`src/rtl/rgb_stream_if.sv`:
```
// Pixel stream bundle: input beat side plus converted RGB output side.
// slave is the converter's view, master is the view of the logic around it.
interface rgb_stream_if #(parameter int OUT_W = 8);
  logic             in_valid;
  logic             in_ready;
  logic [15:0]      Din;
  logic             Nblank;
  logic             sof;
  logic             eol;
  logic             out_valid;
  logic             out_ready;
  logic [OUT_W-1:0] R;
  logic [OUT_W-1:0] G;
  logic [OUT_W-1:0] B;
  logic             out_sof;
  logic             out_eol;

  modport slave (
    input  in_valid, Din, Nblank, sof, eol, out_ready,
    output in_ready, out_valid, R, G, B, out_sof, out_eol
  );

  modport master (
    output in_valid, Din, Nblank, sof, eol, out_ready,
    input  in_ready, out_valid, R, G, B, out_sof, out_eol
  );
endinterface

```
`src/rtl/rgb_stream_conv.sv`:
```
// RGB565/555/444/GRAY8 to OUT_W-per-channel expander with optional luma output.
// Two-stage elastic pipe: S1 holds expanded channels, S2 holds the final RGB.
module rgb_stream_conv #(
  parameter int OUT_W = 8
) (
  input  logic       clk,
  input  logic       reset,
  input  logic [1:0] mode_i,
  input  logic       gray_en_i,
  rgb_stream_if.slave st
);

  // Repeat the w-bit channel MSB-first, then keep the top OUT_W bits.
  function automatic logic [OUT_W-1:0] expand(input logic [7:0] c, input int w);
    logic [OUT_W+7:0] acc;
    int               n;
    acc = '0;
    n   = 0;
    for (int k = 0; k < OUT_W; k += w) begin
      acc = (acc << w) | (OUT_W+8)'(c);
      n   = n + w;
    end
    acc = acc >> (n - OUT_W);
    return acc[OUT_W-1:0];
  endfunction

  logic [1:0]       mode_q;
  logic             gray_q;
  logic [1:0]       mode_eff;
  logic             gray_eff;
  logic             accept;
  logic             s2_load;

  logic             s1_valid;
  logic [OUT_W-1:0] s1_r, s1_g, s1_b;
  logic             s1_nblank, s1_sof, s1_eol, s1_gray;
  logic [OUT_W-1:0] x_r, x_g, x_b;

  logic             s2_valid;
  logic [OUT_W-1:0] s2_r, s2_g, s2_b;
  logic             s2_sof, s2_eol;
  logic [OUT_W+7:0] y_sum;
  logic [OUT_W-1:0] y;
  logic [OUT_W-1:0] f_r, f_g, f_b;

  assign s2_load     = s1_valid & (~s2_valid | st.out_ready);
  assign st.in_ready = ~s1_valid | s2_load;
  assign accept      = st.in_valid & st.in_ready;

  // A sof beat takes its own settings immediately, so a frame never mixes formats.
  always_comb begin
    mode_eff = mode_q;
    gray_eff = gray_q;
    if (accept && st.sof) begin
      mode_eff = mode_i;
      gray_eff = gray_en_i;
    end
  end

  always_comb begin
    x_r = '0;
    x_g = '0;
    x_b = '0;
    case (mode_eff)
      2'd0: begin
        x_r = expand({3'b000, st.Din[15:11]}, 5);
        x_g = expand({2'b00,  st.Din[10:5]},  6);
        x_b = expand({3'b000, st.Din[4:0]},   5);
      end
      2'd1: begin
        x_r = expand({3'b000, st.Din[14:10]}, 5);
        x_g = expand({3'b000, st.Din[9:5]},   5);
        x_b = expand({3'b000, st.Din[4:0]},   5);
      end
      2'd2: begin
        x_r = expand({4'h0, st.Din[11:8]}, 4);
        x_g = expand({4'h0, st.Din[7:4]},  4);
        x_b = expand({4'h0, st.Din[3:0]},  4);
      end
      default: begin
        x_r = expand(st.Din[7:0], 8);
        x_g = x_r;
        x_b = x_r;
      end
    endcase
  end

  // Weights sum to 256, so all-ones channels give all-ones luma without overflow.
  always_comb begin
    y_sum = (OUT_W+8)'(s1_r) * (OUT_W+8)'(77)
          + (OUT_W+8)'(s1_g) * (OUT_W+8)'(150)
          + (OUT_W+8)'(s1_b) * (OUT_W+8)'(29);
    y     = y_sum[OUT_W+7:8];
    f_r   = s1_gray ? y : s1_r;
    f_g   = s1_gray ? y : s1_g;
    f_b   = s1_gray ? y : s1_b;
    if (!s1_nblank) begin
      f_r = '0;
      f_g = '0;
      f_b = '0;
    end
  end

  always_ff @(posedge clk) begin
    if (reset) begin
      mode_q    <= 2'd0;
      gray_q    <= 1'b0;
      s1_valid  <= 1'b0;
      s1_r      <= '0;
      s1_g      <= '0;
      s1_b      <= '0;
      s1_nblank <= 1'b0;
      s1_sof    <= 1'b0;
      s1_eol    <= 1'b0;
      s1_gray   <= 1'b0;
      s2_valid  <= 1'b0;
      s2_r      <= '0;
      s2_g      <= '0;
      s2_b      <= '0;
      s2_sof    <= 1'b0;
      s2_eol    <= 1'b0;
    end else begin
      if (accept) begin
        mode_q    <= mode_eff;
        gray_q    <= gray_eff;
        s1_r      <= x_r;
        s1_g      <= x_g;
        s1_b      <= x_b;
        s1_nblank <= st.Nblank;
        s1_sof    <= st.sof;
        s1_eol    <= st.eol;
        s1_gray   <= gray_eff;
      end
      s1_valid <= accept | (s1_valid & ~s2_load);
      s2_valid <= s2_load | (s2_valid & ~st.out_ready);
      if (s2_load) begin
        s2_r   <= f_r;
        s2_g   <= f_g;
        s2_b   <= f_b;
        s2_sof <= s1_sof;
        s2_eol <= s1_eol;
      end
    end
  end

  assign st.out_valid = s2_valid;
  assign st.R         = s2_r;
  assign st.G         = s2_g;
  assign st.B         = s2_b;
  assign st.out_sof   = s2_sof;
  assign st.out_eol   = s2_eol;

endmodule

```
`src/flat_wrapper.sv`:
```
// flat-port wrapper written by rule: the top's interface ports become plain ports
module rgb_stream_conv_flat 
#(
  parameter int OUT_W = 8
)
  (clk, reset, mode_i, gray_en_i, st_in_valid, st_Din, st_Nblank, st_sof, st_eol, st_out_ready, st_in_ready, st_out_valid, st_R, st_G, st_B, st_out_sof, st_out_eol);
  rgb_stream_if #(.OUT_W(OUT_W)) st_i ();
  input  logic clk;
  input  logic reset;
  input  logic [1:0] mode_i;
  input  logic gray_en_i;
  input wire logic [$bits(st_i.in_valid)-1:0] st_in_valid;
  input wire logic [$bits(st_i.Din)-1:0] st_Din;
  input wire logic [$bits(st_i.Nblank)-1:0] st_Nblank;
  input wire logic [$bits(st_i.sof)-1:0] st_sof;
  input wire logic [$bits(st_i.eol)-1:0] st_eol;
  input wire logic [$bits(st_i.out_ready)-1:0] st_out_ready;
  output wire logic [$bits(st_i.in_ready)-1:0] st_in_ready;
  output wire logic [$bits(st_i.out_valid)-1:0] st_out_valid;
  output wire logic [$bits(st_i.R)-1:0] st_R;
  output wire logic [$bits(st_i.G)-1:0] st_G;
  output wire logic [$bits(st_i.B)-1:0] st_B;
  output wire logic [$bits(st_i.out_sof)-1:0] st_out_sof;
  output wire logic [$bits(st_i.out_eol)-1:0] st_out_eol;
  assign st_i.in_valid = st_in_valid;
  assign st_i.Din = st_Din;
  assign st_i.Nblank = st_Nblank;
  assign st_i.sof = st_sof;
  assign st_i.eol = st_eol;
  assign st_i.out_ready = st_out_ready;
  assign st_in_ready = st_i.in_ready;
  assign st_out_valid = st_i.out_valid;
  assign st_R = st_i.R;
  assign st_G = st_i.G;
  assign st_B = st_i.B;
  assign st_out_sof = st_i.out_sof;
  assign st_out_eol = st_i.out_eol;
  rgb_stream_conv #(.OUT_W(OUT_W)) u_core (.clk(clk), .reset(reset), .mode_i(mode_i), .gray_en_i(gray_en_i), .st(st_i));
endmodule
```
`config.mk`:
```
export PLATFORM = ihp-sg13g2
export DESIGN_NAME = rgb_stream_conv_flat
export DESIGN_NICKNAME = d
export VERILOG_FILES = /design/src/rtl/rgb_stream_if.sv /design/src/rtl/rgb_stream_conv.sv /design/src/flat_wrapper.sv
export SDC_FILE = /design/constraint.sdc
export NUM_CORES = 1
export LEC_CHECK = 0
export ABC_AREA = 0
export BUFFER_PORTS_ARGS = -buffer_cell sg13g2_buf_2
export CAP_MARGIN = 20
export CORE_ASPECT_RATIO = 1.1
export CORE_MARGIN = 20
export CORE_UTILIZATION = 48
export CTS_CLUSTER_SIZE = 4
export DETAILED_ROUTE_END_ITERATION = 16
export PLACE_DENSITY = 0.73
export SLEW_MARGIN = 20
export SYNTH_ARGS = -nofsm -noshare
export SYNTH_HDL_FRONTEND = slang
export SYNTH_SLANG_ARGS = --single-unit
```
`constraint.sdc`:
```
create_clock -name clk -period 4.05 [get_ports clk]
set_input_delay 0.6075 -clock clk [delete_from_list [all_inputs] [get_ports clk]]
set_output_delay 0.6075 -clock clk [all_outputs]
set_load 0.05 [all_outputs]
```
=== Word level (Yosys, flattened, before mapping) ===
Cells that the tools add are included.

* Bits in registers: 58
* Output and inout bits: 28

* Add/subtract/negate cells: 2
* Multipliers: 3
* Eq/ne operators: 2
* Muxes and demuxes: 11
* Bitwise operators: 20
* Reductions and logical operators: 4

{| class="wikitable"
|+ Operators by type and width
! cell !! number
|-
| 8-bit 2-to-1 mux || 6
|-
| 8-bit case mux with 3 select lines || 2
|-
| 10-bit by 5-bit OR with 10-bit output || 4
|-
| 8-bit by 7-bit multiplier with 15-bit output (second input constant) || 2
|-
| 8-bit by 4-bit OR with 8-bit output || 3
|-
| 15-bit by 16-bit adder with 16-bit output || 1
|-
| 16-bit by 13-bit adder with 16-bit output || 1
|-
| 8-bit case mux with 2 select lines || 1
|-
| 8-bit by 5-bit multiplier with 13-bit output (second input constant) || 1
|-
| 12-bit by 6-bit OR with 12-bit output || 1
|-
| 1-bit bitwise AND || 4
|-
| 1-bit inverter || 4
|-
| 1-bit OR || 4
|-
| 2-bit by 1-bit equality test with 1-bit output (second input constant) || 1
|-
| 2-bit equality test (second input constant) || 1
|-
| 2-bit logical NOT || 1
|-
| 2-bit 2-to-1 mux || 1
|-
| 2-bit AND reduction || 1
|-
| 2-bit OR reduction || 1
|-
| 1-bit logical AND || 1
|-
| 1-bit 2-to-1 mux || 1
|}

=== Logic depth before layout (Yosys ltp) ===
Gate-level depths: netlist of the first run.

* Depth in word-level cells: 10
* Mapped depth: 23
* Gate-level depth less buffers: 18

=== Worst setup path before layout of the first run ===
OpenSTA, ideal clock, no wires.

* Kind: flip-flop to flip-flop
* From: reg u_core.s1_g[2]
* To: reg u_core.s2_b[6] (netlist: u_core.st.B[6])
* Arrival time: 2864 ps
* Data required time: 3921 ps
* Path slack: 1057 ps
* Stages on the path, launching flop included: 22
* Period minus slack after synthesis: 2993 ps
* Path through: dfrbpq_1 > buf_16 > and2_1 > buf_4 > nor3_2 > o21ai_1 > a221oi_1 > buf_2 > mux2_1 > nor4_2 > mux2_1 > nand4_1 > xnor2_1 > xnor2_1 > xnor2_1 > nand3_1 > a221oi_1 > nor3_2 > nor2_2 > mux2_1 > xnor2_1 > o21ai_1

* Cells in the longest elaborated chain, start to end: 5

{| class="wikitable"
|+ Ends and longest elaborated chain
! element !! line !! RTL
|-
| from (decl) || rgb_stream_conv.sv:35 || <nowiki>logic [OUT_W-1:0] s1_r, s1_g, s1_b;</nowiki>
|-
| from (signal assigned) || rgb_stream_conv.sv:127 || <nowiki>s1_g <= x_g;</nowiki>
|-
| 8-bit by 7-bit multiplier with 15-bit output || rgb_stream_conv.sv:91 || <nowiki>+ (OUT_W+8)'(s1_g) * (OUT_W+8)'(150)</nowiki>
|-
| 15-bit by 16-bit adder with 16-bit output || rgb_stream_conv.sv:91 ||
|-
| 16-bit by 13-bit adder with 16-bit output || rgb_stream_conv.sv:92 || <nowiki>+ (OUT_W+8)'(s1_b) * (OUT_W+8)'(29);</nowiki>
|-
| 8-bit 2-to-1 mux || rgb_stream_conv.sv:96 || <nowiki>f_b = s1_gray ? y : s1_b;</nowiki>
|-
| 8-bit 2-to-1 mux || rgb_stream_conv.sv:97 || <nowiki>if (!s1_nblank) begin</nowiki>
|-
| to (signal assigned) || rgb_stream_conv.sv:119 || <nowiki>s2_b <= '0;</nowiki>
|-
| to (signal assigned) || rgb_stream_conv.sv:139 || <nowiki>s2_b <= f_b;</nowiki>
|-
| to (decl) || rgb_stream_conv.sv:40 || <nowiki>logic [OUT_W-1:0] s2_r, s2_g, s2_b;</nowiki>
|}

Every way passes these cells.
A chain may end at the register's enable or synchronous reset.

=== Final worst setup path of the first run ===
* From: reg u_core.s1_g[4]
* To: reg u_core.s2_r[5] (netlist: u_core.st.R[5])

* Cells in the longest elaborated chain, start to end: 5

{| class="wikitable"
|+ Ends and longest elaborated chain
! element !! line !! RTL
|-
| 8-bit by 7-bit multiplier with 15-bit output || rgb_stream_conv.sv:91 ||
|-
| 15-bit by 16-bit adder with 16-bit output || rgb_stream_conv.sv:91 ||
|-
| 16-bit by 13-bit adder with 16-bit output || rgb_stream_conv.sv:92 ||
|-
| 8-bit 2-to-1 mux || rgb_stream_conv.sv:94 || <nowiki>f_r = s1_gray ? y : s1_r;</nowiki>
|-
| 8-bit 2-to-1 mux || rgb_stream_conv.sv:97 ||
|-
| to (signal assigned) || rgb_stream_conv.sv:137 || <nowiki>s2_r <= f_r;</nowiki>
|-
| to (decl) || rgb_stream_conv.sv:40 ||
|}

Every way passes these cells.

==> impl_summary.log, run 1 <==
[metrics] weighted congestion reported at the end of routability-driven placement: 0.5414
[metrics] status: complete, but fails checks
[metrics] residual overflow from global routing: 0
[metrics] failing checks: max-fanout violations
[metrics] Layout Nets: ~1,300
[metrics] hold-fix buffer count after cts: 0
[metrics] number of buffers on the longest clock path: 2
[metrics] largest fanout of any net on the critical path: 8
[metrics] unrepaired setup endpoints after global routing: false
[metrics] row count: 46
[metrics] detailed-routing iteration count for the pre-antenna-repair pass: 4
[metrics] wire length of the first global-routing pass: around 48 mm
[metrics] Die H: ~220 um
[metrics] Post-Syn Area per Cell: about 12 um^2
[metrics] All-Layer GR Usage: slightly above 9%
[metrics] cell chain of the critical path: buf_1 -> buf_1 -> buf_1 -> nor3_1 -> nor4_2 -> nand2_1 -> xnor2_1 -> xnor2_1 -> a21oi_1 -> nor3_1 -> nand4_1 -> o21ai_1 -> nand3_1 -> nand3_1 -> a221oi_1 -> nor3_2 -> nor2_2 -> o21ai_1 -> xnor2_1 -> o21ai_1
[metrics] Std-Cell Core Area: between 0.02 and 0.03 mm^2
[metrics] class of the tightest hold or removal check: flip-flop to flip-flop
[metrics] count of cell types in the netlist: 37
[metrics] routed via count divided by cell count: ~6.3
[metrics] routed wire length: between 30 and 40 mm
[metrics] arrival time at the worst endpoint: around 3900 ps
[metrics] Max-cap violations: 0
[metrics] pin count of the biggest net entering global routing: 17
[metrics] fillers: approximately 1,700
[metrics] synthesized cell area: 0.01376 mm^2
[metrics] post-cts resize count: 0
[metrics] final period utilization: approximately nine tenths
[metrics] horizontal die dimension: 201.4 um
[metrics] crit path time final: roughly 3700 ps
[metrics] Crit path required time: around 4200 ps
[metrics] largest stage delay on the critical path: 240 ps
[metrics] I/O pin total: between 50 and 60
[metrics] slowest stage cell on the critical path: sg13g2_dfrbpq_1
[metrics] number of antenna violations at the first check in global routing: 0
[metrics] Die Area: approximately 0.044 mm^2
[metrics] area fraction of the dominant cell type after synthesis: 20.65%
[metrics] element type at the critical path start: flip-flop
[metrics] post-synthesis sequential element count: 58
[metrics] vias after detailed routing: roughly 8,000
[metrics] largest clock skew in the final design: 12.06 ps
[metrics] number of instances in the synthesized netlist: around 1,100
[metrics] via count of the first global-routing pass: about 7,600
[metrics] Port Buffer Count: 53
[metrics] final-layout setup total negative slack: 0 ps
[metrics] transition time at the pin with the least slew margin: 556.5 ps
[metrics] WS Path Type: flip-flop to flip-flop
[metrics] antenna diode instance count: 0
[metrics] TritonCTS Buffers: 17
[metrics] post-placement setup slack: between 400 and 500 ps
[metrics] pins over their fanout limit: 1
[metrics] part of the Yosys area used for sequential elements: 20.65%
[metrics] most used flip-flop cell after synthesis: sg13g2_dfrbpq_1
[metrics] share of cells above drive strength 1: 6.305%
[metrics] drt drc: 0
[metrics] master cell of the clock root buffer: sg13g2_buf_8
[metrics] growth of design area from synthesis to finish: 9.838%
[metrics] latest clock arrival within the worst-skew pair: around 300 ps
[metrics] static power due to leakage: between 800 and 900 nW
[metrics] Clock transition at path regs: approximately 30 ps
[metrics] Final Worst Setup Slack: 367.7 ps
[metrics] power density over cell area: slightly above 200 mW/mm^2
[metrics] f_max: 0.2716 GHz
[metrics] number of slew-limit violations in the final report: 0
[metrics] Synth warnings: 1
[metrics] final count of negative-setup-slack endpoints: 0
[metrics] Worst VDD drop: around 0.0064 V
[metrics] worst slew margin relative to its limit: between 70 and 80%
[metrics] clock tree from TritonCTS: built
[metrics] top cells by area in the synthesized netlist: sg13g2_dfrbpq_1 (21%), sg13g2_xnor2_1 (11%), sg13g2_a21oi_1 (6.8%)
[metrics] violation count after the first detailed-routing iteration: between 400 and 500
[metrics] post-synthesis cell type with the largest combined area: sg13g2_dfrbpq_1
[metrics] Final Hold Viols: 0
[metrics] number of buffers added for setup after CTS: 0
[metrics] HPWL Detailed: approximately 25 mm
[metrics] Tapcell Cnt: 0
[metrics] Antenna Violating Nets Remaining: 0
[metrics] category of the worst setup path capture point: flip-flop
[metrics] Routed WL per cell: 24.23 um
[metrics] starting density of the core: around 49%
[metrics] H-tree levels: 4
[metrics] number of sinks handled by clock tree synthesis: 58
## placed cells by master, fill, tap and decap left out, drive strengths merged, types with 32 or more instances in the layout
| cell | Yosys | final |
|---|---|---|
| dfrbpq | 58 | 58 |
| o21ai | 100 | 100 |
| buf | 106 | 165 |
| xnor2 | 104 | 104 |
| a22oi | 49 | 49 |
| nand2b | 32 | 32 |
| nand2 | 125 | 125 |
| inv | 35 | 41 |
| nor3 | 33 | 33 |
| tiehi | 1 | 58 |
| a21oi | 104 | 104 |
| xor2 | 33 | 33 |
| nor2 | 106 | 106 |
| nand3 | 37 | 37 |
| nor2b | 41 | 41 |
## cell usage after synthesis, drive strengths merged (32+ instances only)
master	count
a21oi	104
a22oi	49
buf	106
dfrbpq	58
inv	35
nand2	125
nand2b	32
nand3	37
nor2	106
nor2b	41
nor3	33
o21ai	100
xnor2	104
xor2	33
## metal layers
| layer | GRT usage [%] | routed length (um) | up-vias |
|---|---|---|---|
| Metal1 | - | - | 4114 |
| Metal2 | 23.80 | 16130 | 3603 |
| Metal3 | 13.97 | 12600 | 230 |
| Metal4 | 0.2176 | 1613 | 6 |
| Metal5 | 0 | 20 | - |
## final timing paths
kind                                  startpoint                             end  slack (ps)  depth (start not counted)
setup / recovery     u_core.s1_g[4]$_SDFFE_PP0P_     u_core.st.R[5]$_SDFFE_PP0P_         370                         20
hold / removal    u_core.st.out_eol$_SDFFE_PP0P_  u_core.st.out_eol$_SDFFE_PP0P_         290                          2
setup reg to reg     u_core.s1_g[4]$_SDFFE_PP0P_     u_core.st.R[5]$_SDFFE_PP0P_         370                         20
hold reg to reg   u_core.st.out_eol$_SDFFE_PP0P_  u_core.st.out_eol$_SDFFE_PP0P_         290                          2
## critical path, delay by kind of cell (launching register included)
family                 cells  cell delay (ps)
XOR/XNOR                   3              640
AND/OR/NAND/NOR            9             1480
flip-flops                 1              240
buffers and inverters      3              600
AO/OA/AOI/OAI              5              600
## state kept, by name, summed over array words and instances, names as in the netlist
register             count
u_core.st.out_eol        1
u_core.s1_r              8
u_core.s1_g              8
u_core.s1_nblank         1
u_core.st.out_sof        1
u_core.st.B              8
u_core.s1_b              8
u_core.s1_eol            1
u_core.st.G              8
u_core.s1_valid          1
u_core.gray_q            1
u_core.mode_q            2
u_core.s1_sof            1
u_core.st.out_valid      1
u_core.st.R              8
## per-stage QoR
stage | hold WS, ps | util, % | power [W] | cells | area, um^2
floorplan | 273.3 | - | 0.001966 | 1188 | 14170
global placement | 289.2 | 51.25 | 0.002181 | 1230 | 14330
detailed placement | 290.5 | 51.25 | 0.002196 | 1230 | 14330
CTS | 298.1 | 54.05 | 0.003042 | 1253 | 15110
global route | 317.3 | 54.05 | 0.003241 | 1253 | 15110
finish | 294.5 | 54.05 | 0.003046 | 1253 | 15110
## logic make-up (layout without fill, tap and decap cells)
logic type | Yosys count | after routing | share of synthesized area [%]
other cells | 1 | 58 | 0.05276
buf+inv | 141 | 206 | 8.744
compound gates | 300 | 300 | 21.97
xor+xnor | 137 | 137 | 14.46
simple gates | 464 | 464 | 28.84
flops | 58 | 58 | 20.65
mux | 30 | 30 | 5.276
## power breakdown
part           internal (W)  switching, W
clock              0.000595      0.000233
combinational      0.000576      0.000811
sequential         0.000806     0.0000235
total               0.00198       0.00107
## final cells by class
cell class / count / area [um^2] / area share (%)
Multi-Input combinational cell: 931 / 9707 / 64.23
Sequential cell: 58 / 2841 / 18.80
Timing Repair Buffer: 148 / 1170 / 7.744
Clock buffer: 17 / 749.3 / 4.959
Tie cell: 58 / 420.9 / 2.785
Inverter: 35 / 190.5 / 1.261
Clock inverter: 6 / 32.66 / 0.2161
(Power assumes the default switching activity.)
==> run 2, diff against run 1 <==
--- a/config.mk
+++ b/config.mk
@@ -8,12 +8,14 @@
 export ABC_AREA = 0
 export BUFFER_PORTS_ARGS = -buffer_cell sg13g2_buf_2
 export CAP_MARGIN = 20
-export CORE_ASPECT_RATIO = 1.1
+export CELL_PAD_IN_SITES_DETAIL_PLACEMENT = 1
+export CELL_PAD_IN_SITES_GLOBAL_PLACEMENT = 1
+export CORE_ASPECT_RATIO = 1.75
 export CORE_MARGIN = 20
 export CORE_UTILIZATION = 48
 export CTS_CLUSTER_SIZE = 4
 export DETAILED_ROUTE_END_ITERATION = 16
-export PLACE_DENSITY = 0.73
+export PLACE_DENSITY = 0.9
 export SLEW_MARGIN = 20
 export SYNTH_ARGS = -nofsm -noshare
 export SYNTH_HDL_FRONTEND = slang
==> run 2 against run 1 <==
  * Power rose by 7.5%
  * Critical endpoint is now u_core.st.G[5]$_SDFFE_PP0P_
  * Setup slack got worse by 260 ps
  * Routed wire length rose by 45%
  * Worst hold slack improved by 6.6 ps
  * First-iteration DRC count rose by 150%
  * Critical path depth rose by 1
  * The run now ends clean
  * Clock power rose by 4.7%
  * Core utilization rose by 0.50 points
==> impl_summary.log, run 2 (same netlist as run 1, synthesis figures left out) <==
[metrics] number of slew-limit violations in the final report: 0 (unchanged)
[metrics] final count of negative-setup-slack endpoints: 0 (unchanged)
[metrics] Tapcell Cnt: 0 (unchanged)
[metrics] status: completed
[metrics] arrival time at the worst endpoint: 4080 ps (+230 ps)
[metrics] latest clock arrival within the worst-skew pair: 280 ps (-20 ps)
[metrics] antenna diode instance count: 0 (unchanged)
[metrics] power density over cell area: 214.3 mW/mm^2 (+6.3%)
[metrics] number of sinks handled by clock tree synthesis: 58 (unchanged)
[metrics] share of cells above drive strength 1: 7.277% (+0.97 points)
[metrics] core utilization of the finished layout: 54.55% (+0.50 points)
[metrics] R2R setup slack: 110 ps (-260 ps)
[metrics] HPWL Detailed: 30.10 mm (+22%)
[metrics] number of antenna violations at the first check in global routing: 0 (unchanged)
[metrics] residual overflow from global routing: 0 (unchanged)
[metrics] Metal4 wire length: 7.570 mm (+370%)
[metrics] largest fanout of any net on the critical path: 8 (unchanged)
[metrics] hold-fix buffer count after cts: 0 (unchanged)
[metrics] clock tree from TritonCTS: built
[metrics] static power due to leakage: 714.8 nW (-17%)
[metrics] Die H: 264.0 um (+21%)
[metrics] r2r startpoint: u_core.s1_g[1]$_SDFFE_PP0P_
[metrics] number of cells traversed by the worst register-to-register path: 21 (+5.0%)
[metrics] number of buffers on the longest clock path: 3 (+1)
[metrics] drt drc: 0 (unchanged)
[metrics] element type at the critical path start: flip-flop
[metrics] Final Hold Viols: 0 (unchanged)
[metrics] multi-input gate area in the final layout: 0.009720 mm^2 (+0.13%)
[metrics] All-Layer GR Usage: 12.79% (+3.5 points)
[metrics] growth of design area from synthesis to finish: 10.99%
[metrics] detailed-routing iteration count for the pre-antenna-repair pass: 5 (+1)
[metrics] final period utilization: 97.29% (+6.4 points)
[metrics] endpoint of the worst-slack reg-to-reg timing path: u_core.st.G[5]$_SDFFE_PP0P_
[metrics] worst min-delay path endpoint: u_core.st.G[0]$_SDFFE_PP0P_
[metrics] Std-Cell Core Area: 0.02799 mm^2 (+0.12%)
[metrics] overall power after layout: 0.003273 W (+7.5%)
[metrics] routed via count divided by cell count: 7.460 (+18%)
[metrics] f_max: 0.2538 GHz (-6.5%)
[metrics] horizontal die dimension: 168.0 um (-17%)
[metrics] Max-cap violations: 0 (unchanged)
[metrics] pin count of the biggest net entering global routing: 9 (-8)
[metrics] I/O pin total: 54 (unchanged)
[metrics] vias after detailed routing: 9,534 (+20%)
[metrics] Routed WL per cell: 34.50 um (+42%)
[metrics] fillers: 2,103 (+25%)
[metrics] Layout Nets: 1,300 (+2.0%)
[metrics] worst slew margin relative to its limit: 82.61% (+4.8 points)
[metrics] Antenna Violating Nets Remaining: 0 (unchanged)
[metrics] starting density of the core: 49.15% (-0.057 points)
[metrics] via count of the first global-routing pass: 8,682 (+14%)
[metrics] Die Area: 0.04434 mm^2 (+1.2%)
[metrics] crit path time final: 3940 ps (+258.0 ps)
[metrics] master cell of the clock root buffer: sg13g2_buf_8
[metrics] worst min-delay path startpoint: u_core.st.G[0]$_SDFFE_PP0P_
[metrics] routed wire length: 44.09 mm (+45%)
[metrics] most frequent standard cell in the layout excluding fill and tap cells: sg13g2_nand2_1
[metrics] Metal2 routed wirelength after detailed routing: 22.50 mm (+39%)
[metrics] pins over their fanout limit: 0 (-1)
[metrics] final worst hold slack: 301.1 ps (+6.641 ps)
[metrics] Clock transition at path regs: 30 ps (about the same)
[metrics] transition time at the pin with the least slew margin: 435.9 ps (-120.6 ps)
[metrics] wire length of the first global-routing pass: 64.27 mm (+34%)
[metrics] weighted congestion reported at the end of routability-driven placement: 0.5442 (+0.52%)
[metrics] Hold Path Depth: 2 (unchanged)
[metrics] largest clock skew in the final design: 9.094 ps (-2.962 ps)
[metrics] FF/Latch Area: 0.002841 mm^2 (unchanged)
[metrics] top library cells by usage in the layout, fill and taps aside: sg13g2_nand2_1 (125), sg13g2_buf_1 (108), sg13g2_nor2_1 (105)
[metrics] Crit path required time: 4190 ps (-30 ps)
[metrics] detailed-routed wire length on Metal3: 14.01 mm (+11%)
[metrics] row count: 58 (+26%)
[metrics] category of the worst setup path capture point: flip-flop
[metrics] violation count after the first detailed-routing iteration: 1,063 (+150%)
[metrics] H-tree levels: 4 (unchanged)
[metrics] WS Path Type: flip-flop to flip-flop
[metrics] Port Buffer Count: 53 (unchanged)
[metrics] TritonCTS Buffers: 25 (+8)
[metrics] class of the tightest hold or removal check: flip-flop to flip-flop
[metrics] Worst VDD drop: 0.002562 V (-60%)
## run 2: worst max path at each step
stage | cells past startpoint | to | start
after floorplan | 21 | u_core.st.B[6]$_SDFFE_PP0P_ | u_core.s1_g[2]$_SDFFE_PP0P_
after global placement | 20 | u_core.st.B[6]$_SDFFE_PP0P_ | u_core.s1_g[2]$_SDFFE_PP0P_
after detailed placement | 20 | u_core.st.B[6]$_SDFFE_PP0P_ | u_core.s1_g[2]$_SDFFE_PP0P_
after CTS | 19 | u_core.st.G[5]$_SDFFE_PP0P_ | u_core.s1_g[0]$_SDFFE_PP0P_
after global routing | 20 | u_core.st.G[5]$_SDFFE_PP0P_ | u_core.s1_g[0]$_SDFFE_PP0P_
final | 21 | u_core.st.G[5]$_SDFFE_PP0P_ | u_core.s1_g[1]$_SDFFE_PP0P_
## run 2: final cells by class
cell class	instances	share of cell area (%)
tie cells	58	2.757
clock inverters	6	0.2139
flip-flops and latches	58	18.61
clock buffers	25	5.002
multi-input cells	931	63.65
repair buffers	165	8.519
inverters	35	1.248
## run 2: worst max-delay path, stage by stage, from the launching register on
cell,delay [ps]
sg13g2_dfrbpq_1,240
sg13g2_buf_1,170
sg13g2_buf_1,160
sg13g2_nor2b_1,160
sg13g2_and3_1,130
sg13g2_nor4_2,240
sg13g2_nand2_1,180
sg13g2_xnor2_1,210
sg13g2_xnor2_1,310
sg13g2_xnor2_1,200
sg13g2_a21o_1,210
sg13g2_nand4_1,140
sg13g2_buf_2,130
sg13g2_o21ai_1,120
sg13g2_nand3_1,210
sg13g2_nand3_1,130
sg13g2_a221oi_1,130
sg13g2_nor3_2,160
sg13g2_nor2_2,110
sg13g2_o21ai_1,130
sg13g2_xnor2_1,150
sg13g2_o21ai_1,150
## run 2: what timing repair did
item	4_1_cts	5_1_grt
gates resized for setup	0	2
endpoints found under the setup margin	0	19
setup buffers	0	11
## run 2: per-layer routing
layer / share of wire [%] / global-route usage, % / vias up
Metal4: 17 / 3.794 / 12
Metal3: 32 / 13.33 / 846
Metal5: 0.034 / 0 / -
Metal2: 51 / 37.64 / 4511
Metal1: - / - / 4165
## run 2: stage by stage
step / cell area (um^2) / std cells / setup TNS, ps / setup WS [ps]
2_1_floorplan: 14170 / 1188 / 0 / 1057
3_3_place_gp: 14380 / 1236 / 0 / 550.8
3_5_place_dp: 14380 / 1236 / 0 / 405.6
4_1_cts: 15170 / 1267 / 0 / 6.354
5_1_grt: 15270 / 1278 / -545.9 / -117.1
6_report: 15270 / 1278 / 0 / 109.7
## run 2: power breakdown
part	internal [W]	switching [W]	total (W)
sequential	0.000807	0.0000268	0.000834
clock	0.000597	0.000269	0.000867
combinational	0.000586	0.000986	0.00157
total	0.00199	0.00128	0.00327
==> run 3, diff against run 2 <==
--- a/config.mk
+++ b/config.mk
@@ -5,17 +5,17 @@
 export SDC_FILE = /design/constraint.sdc
 export NUM_CORES = 1
 export LEC_CHECK = 0
-export ABC_AREA = 0
+export ABC_AREA = 1
 export BUFFER_PORTS_ARGS = -buffer_cell sg13g2_buf_2
 export CAP_MARGIN = 20
 export CELL_PAD_IN_SITES_DETAIL_PLACEMENT = 1
 export CELL_PAD_IN_SITES_GLOBAL_PLACEMENT = 1
 export CORE_ASPECT_RATIO = 1.75
 export CORE_MARGIN = 20
-export CORE_UTILIZATION = 48
+export CORE_UTILIZATION = 47
 export CTS_CLUSTER_SIZE = 4
 export DETAILED_ROUTE_END_ITERATION = 16
-export PLACE_DENSITY = 0.9
+export PLACE_DENSITY = 0.91
 export SLEW_MARGIN = 20
 export SYNTH_ARGS = -nofsm -noshare
 export SYNTH_HDL_FRONTEND = slang
==> run 3 against run 2 <==
  * Routed wire length decreased by 29%
  * Global-route usage decreased by 1.7 points
  * Via count decreased by 26%
  * The run now ends with max-fanout violations unresolved
==> impl_summary.log, run 3 <==
[metrics] status: complete, but fails checks
[metrics] failing checks: max-fanout violations
[metrics] most common cell in the synthesized netlist: sg13g2_nand2_1
[metrics] worst min-delay path startpoint: u_core.s1_valid$_SDFF_PP0_
[metrics] share of cells above drive strength 1: 12.01% (+4.7 points)
[metrics] vias after detailed routing: 7,016 (-26%)
[metrics] violation count after the first detailed-routing iteration: 558 (-48%)
[metrics] unrepaired setup endpoints after global routing: false
[metrics] starting density of the core: 48.47% (-0.68 points)
[metrics] Metal4 wire length: 4.039 mm (-47%)
[metrics] Routed WL per cell: 28.57 um (-17%)
[metrics] slowest stage cell on the critical path: sg13g2_dfrbpq_1
[metrics] antenna diode instance count: 0 (unchanged)
[metrics] Max-cap violations: 0 (unchanged)
[metrics] Die H: 246.2 um (-6.7%)
[metrics] row count: 53 (-8.6%)
[metrics] final count of negative-setup-slack endpoints: 0 (unchanged)
[metrics] most used flip-flop cell after synthesis: sg13g2_dfrbpq_1
[metrics] post-synthesis cell type with the largest combined area: sg13g2_dfrbpq_1
[metrics] largest fanout of any net on the critical path: 7 (-1)
[metrics] r2r startpoint: u_core.s1_g[3]$_SDFFE_PP0P_
[metrics] growth of design area from synthesis to finish: 11.68%
[metrics] Final Hold Viols: 0 (unchanged)
[metrics] post-route design area: 0.01275 mm^2 (-16%)
[metrics] All-Layer GR Usage: 11.07% (-1.7 points)
[metrics] largest clock skew in the final design: 5.933 ps (-3.160 ps)
[metrics] core utilization of the finished layout: 54.13% (-0.42 points)
[metrics] element type at the critical path start: flip-flop
[metrics] weighted congestion reported at the end of routability-driven placement: 0.5381 (-1.1%)
[metrics] number of buffers on the longest clock path: 2 (-1)
[metrics] number of sinks handled by clock tree synthesis: 58 (unchanged)
[metrics] number of antenna violations at the first check in global routing: 0 (unchanged)
[metrics] Die Area: 0.03886 mm^2 (-12%)
[metrics] most frequent standard cell in the layout excluding fill and tap cells: sg13g2_nand2_1
[metrics] R2R setup slack: 410 ps (+300 ps)
[metrics] power density over cell area: 247.4 mW/mm^2 (+15%)
[metrics] drt drc: 0 (unchanged)
[metrics] pins over their fanout limit: 1 (+1)
[metrics] Tapcell Cnt: 0 (unchanged)
[metrics] final period utilization: 89.83% (-7.5 points)
[metrics] area fraction of the dominant cell type after synthesis: 24.88% (+4.2 points)
[metrics] synthesized cell area: 0.01142 mm^2 (-17%)
[metrics] f_max: 0.2749 GHz (+8.3%)
[metrics] arrival time at the worst endpoint: 3800 ps (-280 ps)
[metrics] top cells by area in the synthesized netlist: sg13g2_dfrbpq_1 (25%), sg13g2_nand2_1 (13%), sg13g2_xnor2_1 (7.9%)
[metrics] detailed-routed wire length on Metal3: 10.16 mm (-27%)
[metrics] Layout Nets: 1,121 (-14%)
[metrics] I/O pin total: 54 (unchanged)
[metrics] Clock transition at path regs: 30 ps (about the same)
[metrics] routed via count divided by cell count: 6.384 (-14%)
[metrics] pin count of the biggest net entering global routing: 17 (+8)
[metrics] H-tree levels: 4 (unchanged)
[metrics] Antenna Violating Nets Remaining: 0 (unchanged)
[metrics] static power due to leakage: 603.2 nW (-16%)
[metrics] most common library cells after synthesis: sg13g2_nand2_1 (208), sg13g2_inv_1 (95), sg13g2_a21oi_1 (88)
[metrics] hold-fix buffer count after cts: 0 (unchanged)
[metrics] final-layout setup total negative slack: 0 ps (unchanged)
[metrics] count of cell types in the netlist: 33 (-11%)
[metrics] clock tree from TritonCTS: built
[metrics] crit path time final: 3638 ps (-302.3 ps)
[metrics] number of slew-limit violations in the final report: 0 (unchanged)
[metrics] worst slew margin relative to its limit: 87.22% (+4.6 points)
[metrics] residual overflow from global routing: 0 (unchanged)
[metrics] transition time at the pin with the least slew margin: 320.5 ps (-115.4 ps)
[metrics] TritonCTS Buffers: 17 (-32%)
[metrics] Worst VDD drop: 0.006840 V (+170%)
[metrics] critical path launch point: u_core.s1_g[3]$_SDFFE_PP0P_
[metrics] largest stage delay on the critical path: 310 ps (about the same)
[metrics] Synth warnings: 1 (unchanged)
[metrics] part of the Yosys area used for sequential elements: 24.88% (+4.2 points)
[metrics] class of the tightest hold or removal check: flip-flop to flip-flop
[metrics] Std-Cell Core Area: 0.02356 mm^2 (-16%)
[metrics] horizontal die dimension: 157.8 um (-6.0%)
[metrics] post-synthesis sequential element count: 58 (unchanged)
[metrics] HPWL Detailed: 23.45 mm (-22%)
[metrics] routed wire length: 31.39 mm (-29%)
[metrics] latest clock arrival within the worst-skew pair: 290 ps (about the same)
[metrics] Area after DPL: 0.01196 mm^2 (-17%)
[metrics] top library cells by usage in the layout, fill and taps aside: sg13g2_nand2_1 (208), sg13g2_inv_1 (101), sg13g2_a21oi_1 (88)
[metrics] category of the worst setup path capture point: flip-flop
[metrics] wire length of the first global-routing pass: 48.35 mm (-25%)
[metrics] Crit path required time: 4210 ps (+20 ps)
[metrics] crit-path most repeated cell: sg13g2_nand2_2
[metrics] Port Buffer Count: 53 (unchanged)
[metrics] via count of the first global-routing pass: 6,970 (-20%)
[metrics] detailed-routing iteration count for the pre-antenna-repair pass: 6 (+1)
[metrics] Post-Syn Area per Cell: 11.71 um^2 (-3.7%)
[metrics] master cell of the clock root buffer: sg13g2_buf_8
[metrics] WS Path Type: flip-flop to flip-flop
[metrics] number of instances in the synthesized netlist: 975 (-14%)
[metrics] Metal2 routed wirelength after detailed routing: 17.19 mm (-24%)
[metrics] final worst hold slack: 306.9 ps (+5.768 ps)
-- run 3: cell count changes in the layout (fill, tap and decap cells not counted), sizes merged, moves of 15 or more --
cell	delta
xnor2	-42
buf	-82
nor2	-46
nand2	+121
mux2	-21
or2	-16
nor3	-21
a21o	-21
inv	+70
xor2	+15
and2	-17
nand3	+37
o21ai	-41
a22oi	-43
-- run 3: final timing paths --
kind | endpoint | cells after the start
min reg2reg | u_core.st.out_valid$_SDFF_PP0_ | 2
min | u_core.st.out_valid$_SDFF_PP0_ | 2
max | u_core.st.B[6]$_SDFFE_PP0P_ | 34
max reg2reg | u_core.st.B[6]$_SDFFE_PP0P_ | 34
-- run 3: metal layers --
metal,share of wire (%),global-route usage [%]
Metal2,55,30.33
Metal3,32,12.59
Metal4,13,3.397
Metal5,0.032,0
-- run 3: area by class of cell --
class,count,area [um^2]
clock buffer,17,749.3
sequential,58,2841
tie,58,420.9
inverter,105,600.6
timing repair buffer,91,765.7
fill,1825,10810
multi-input combinational,764,7343
clock inverter,6,32.66
-- run 3: metrics by stage --
stage	total power, W	cells	setup slack, ps
after global placement	0.002238	1075	731.9
after global routing	0.003360	1099	13.59
final	0.003156	1099	412.0
after detailed placement	0.002298	1075	555.2
after floorplan	0.002022	1032	1303
after CTS	0.003148	1098	400.3
-- run 3: cells by family after synthesis --
| family | count (synthesis) | share of synthesized area [%] |
|---|---|---|
| buffers and inverters | 152 | 10.76 |
| AOI/OAI and AO/OA | 189 | 16.74 |
| xor gates and xnor gates | 110 | 13.98 |
| and+or+nand+nor | 465 | 33.57 |
| other | 1 | 0.06355 |
| DFF | 58 | 24.88 |
-- run 3: critical path, delay by kind of cell, from the launching register on --
| family | cells | cell delay [ps] |
|---|---|---|
| buffers and inverters | 1 | 110 |
| flip-flops | 1 | 310 |
| AND/OR/NAND/NOR | 31 | 2850 |
| AO/OA/AOI/OAI | 2 | 230 |
-- run 3: repair_timing --
item / 4_1_cts / 5_1_grt
setup buffers: 0 / 1
gates resized for setup: 0 / 1
endpoints found under the setup margin: 0 / 1
-- run 3: where the power goes --
group	internal, W	switching (W)
combinational	0.000542	0.000935
sequential	0.000814	0.0000322
clock	0.000594	0.000236
total	0.00195	0.00120
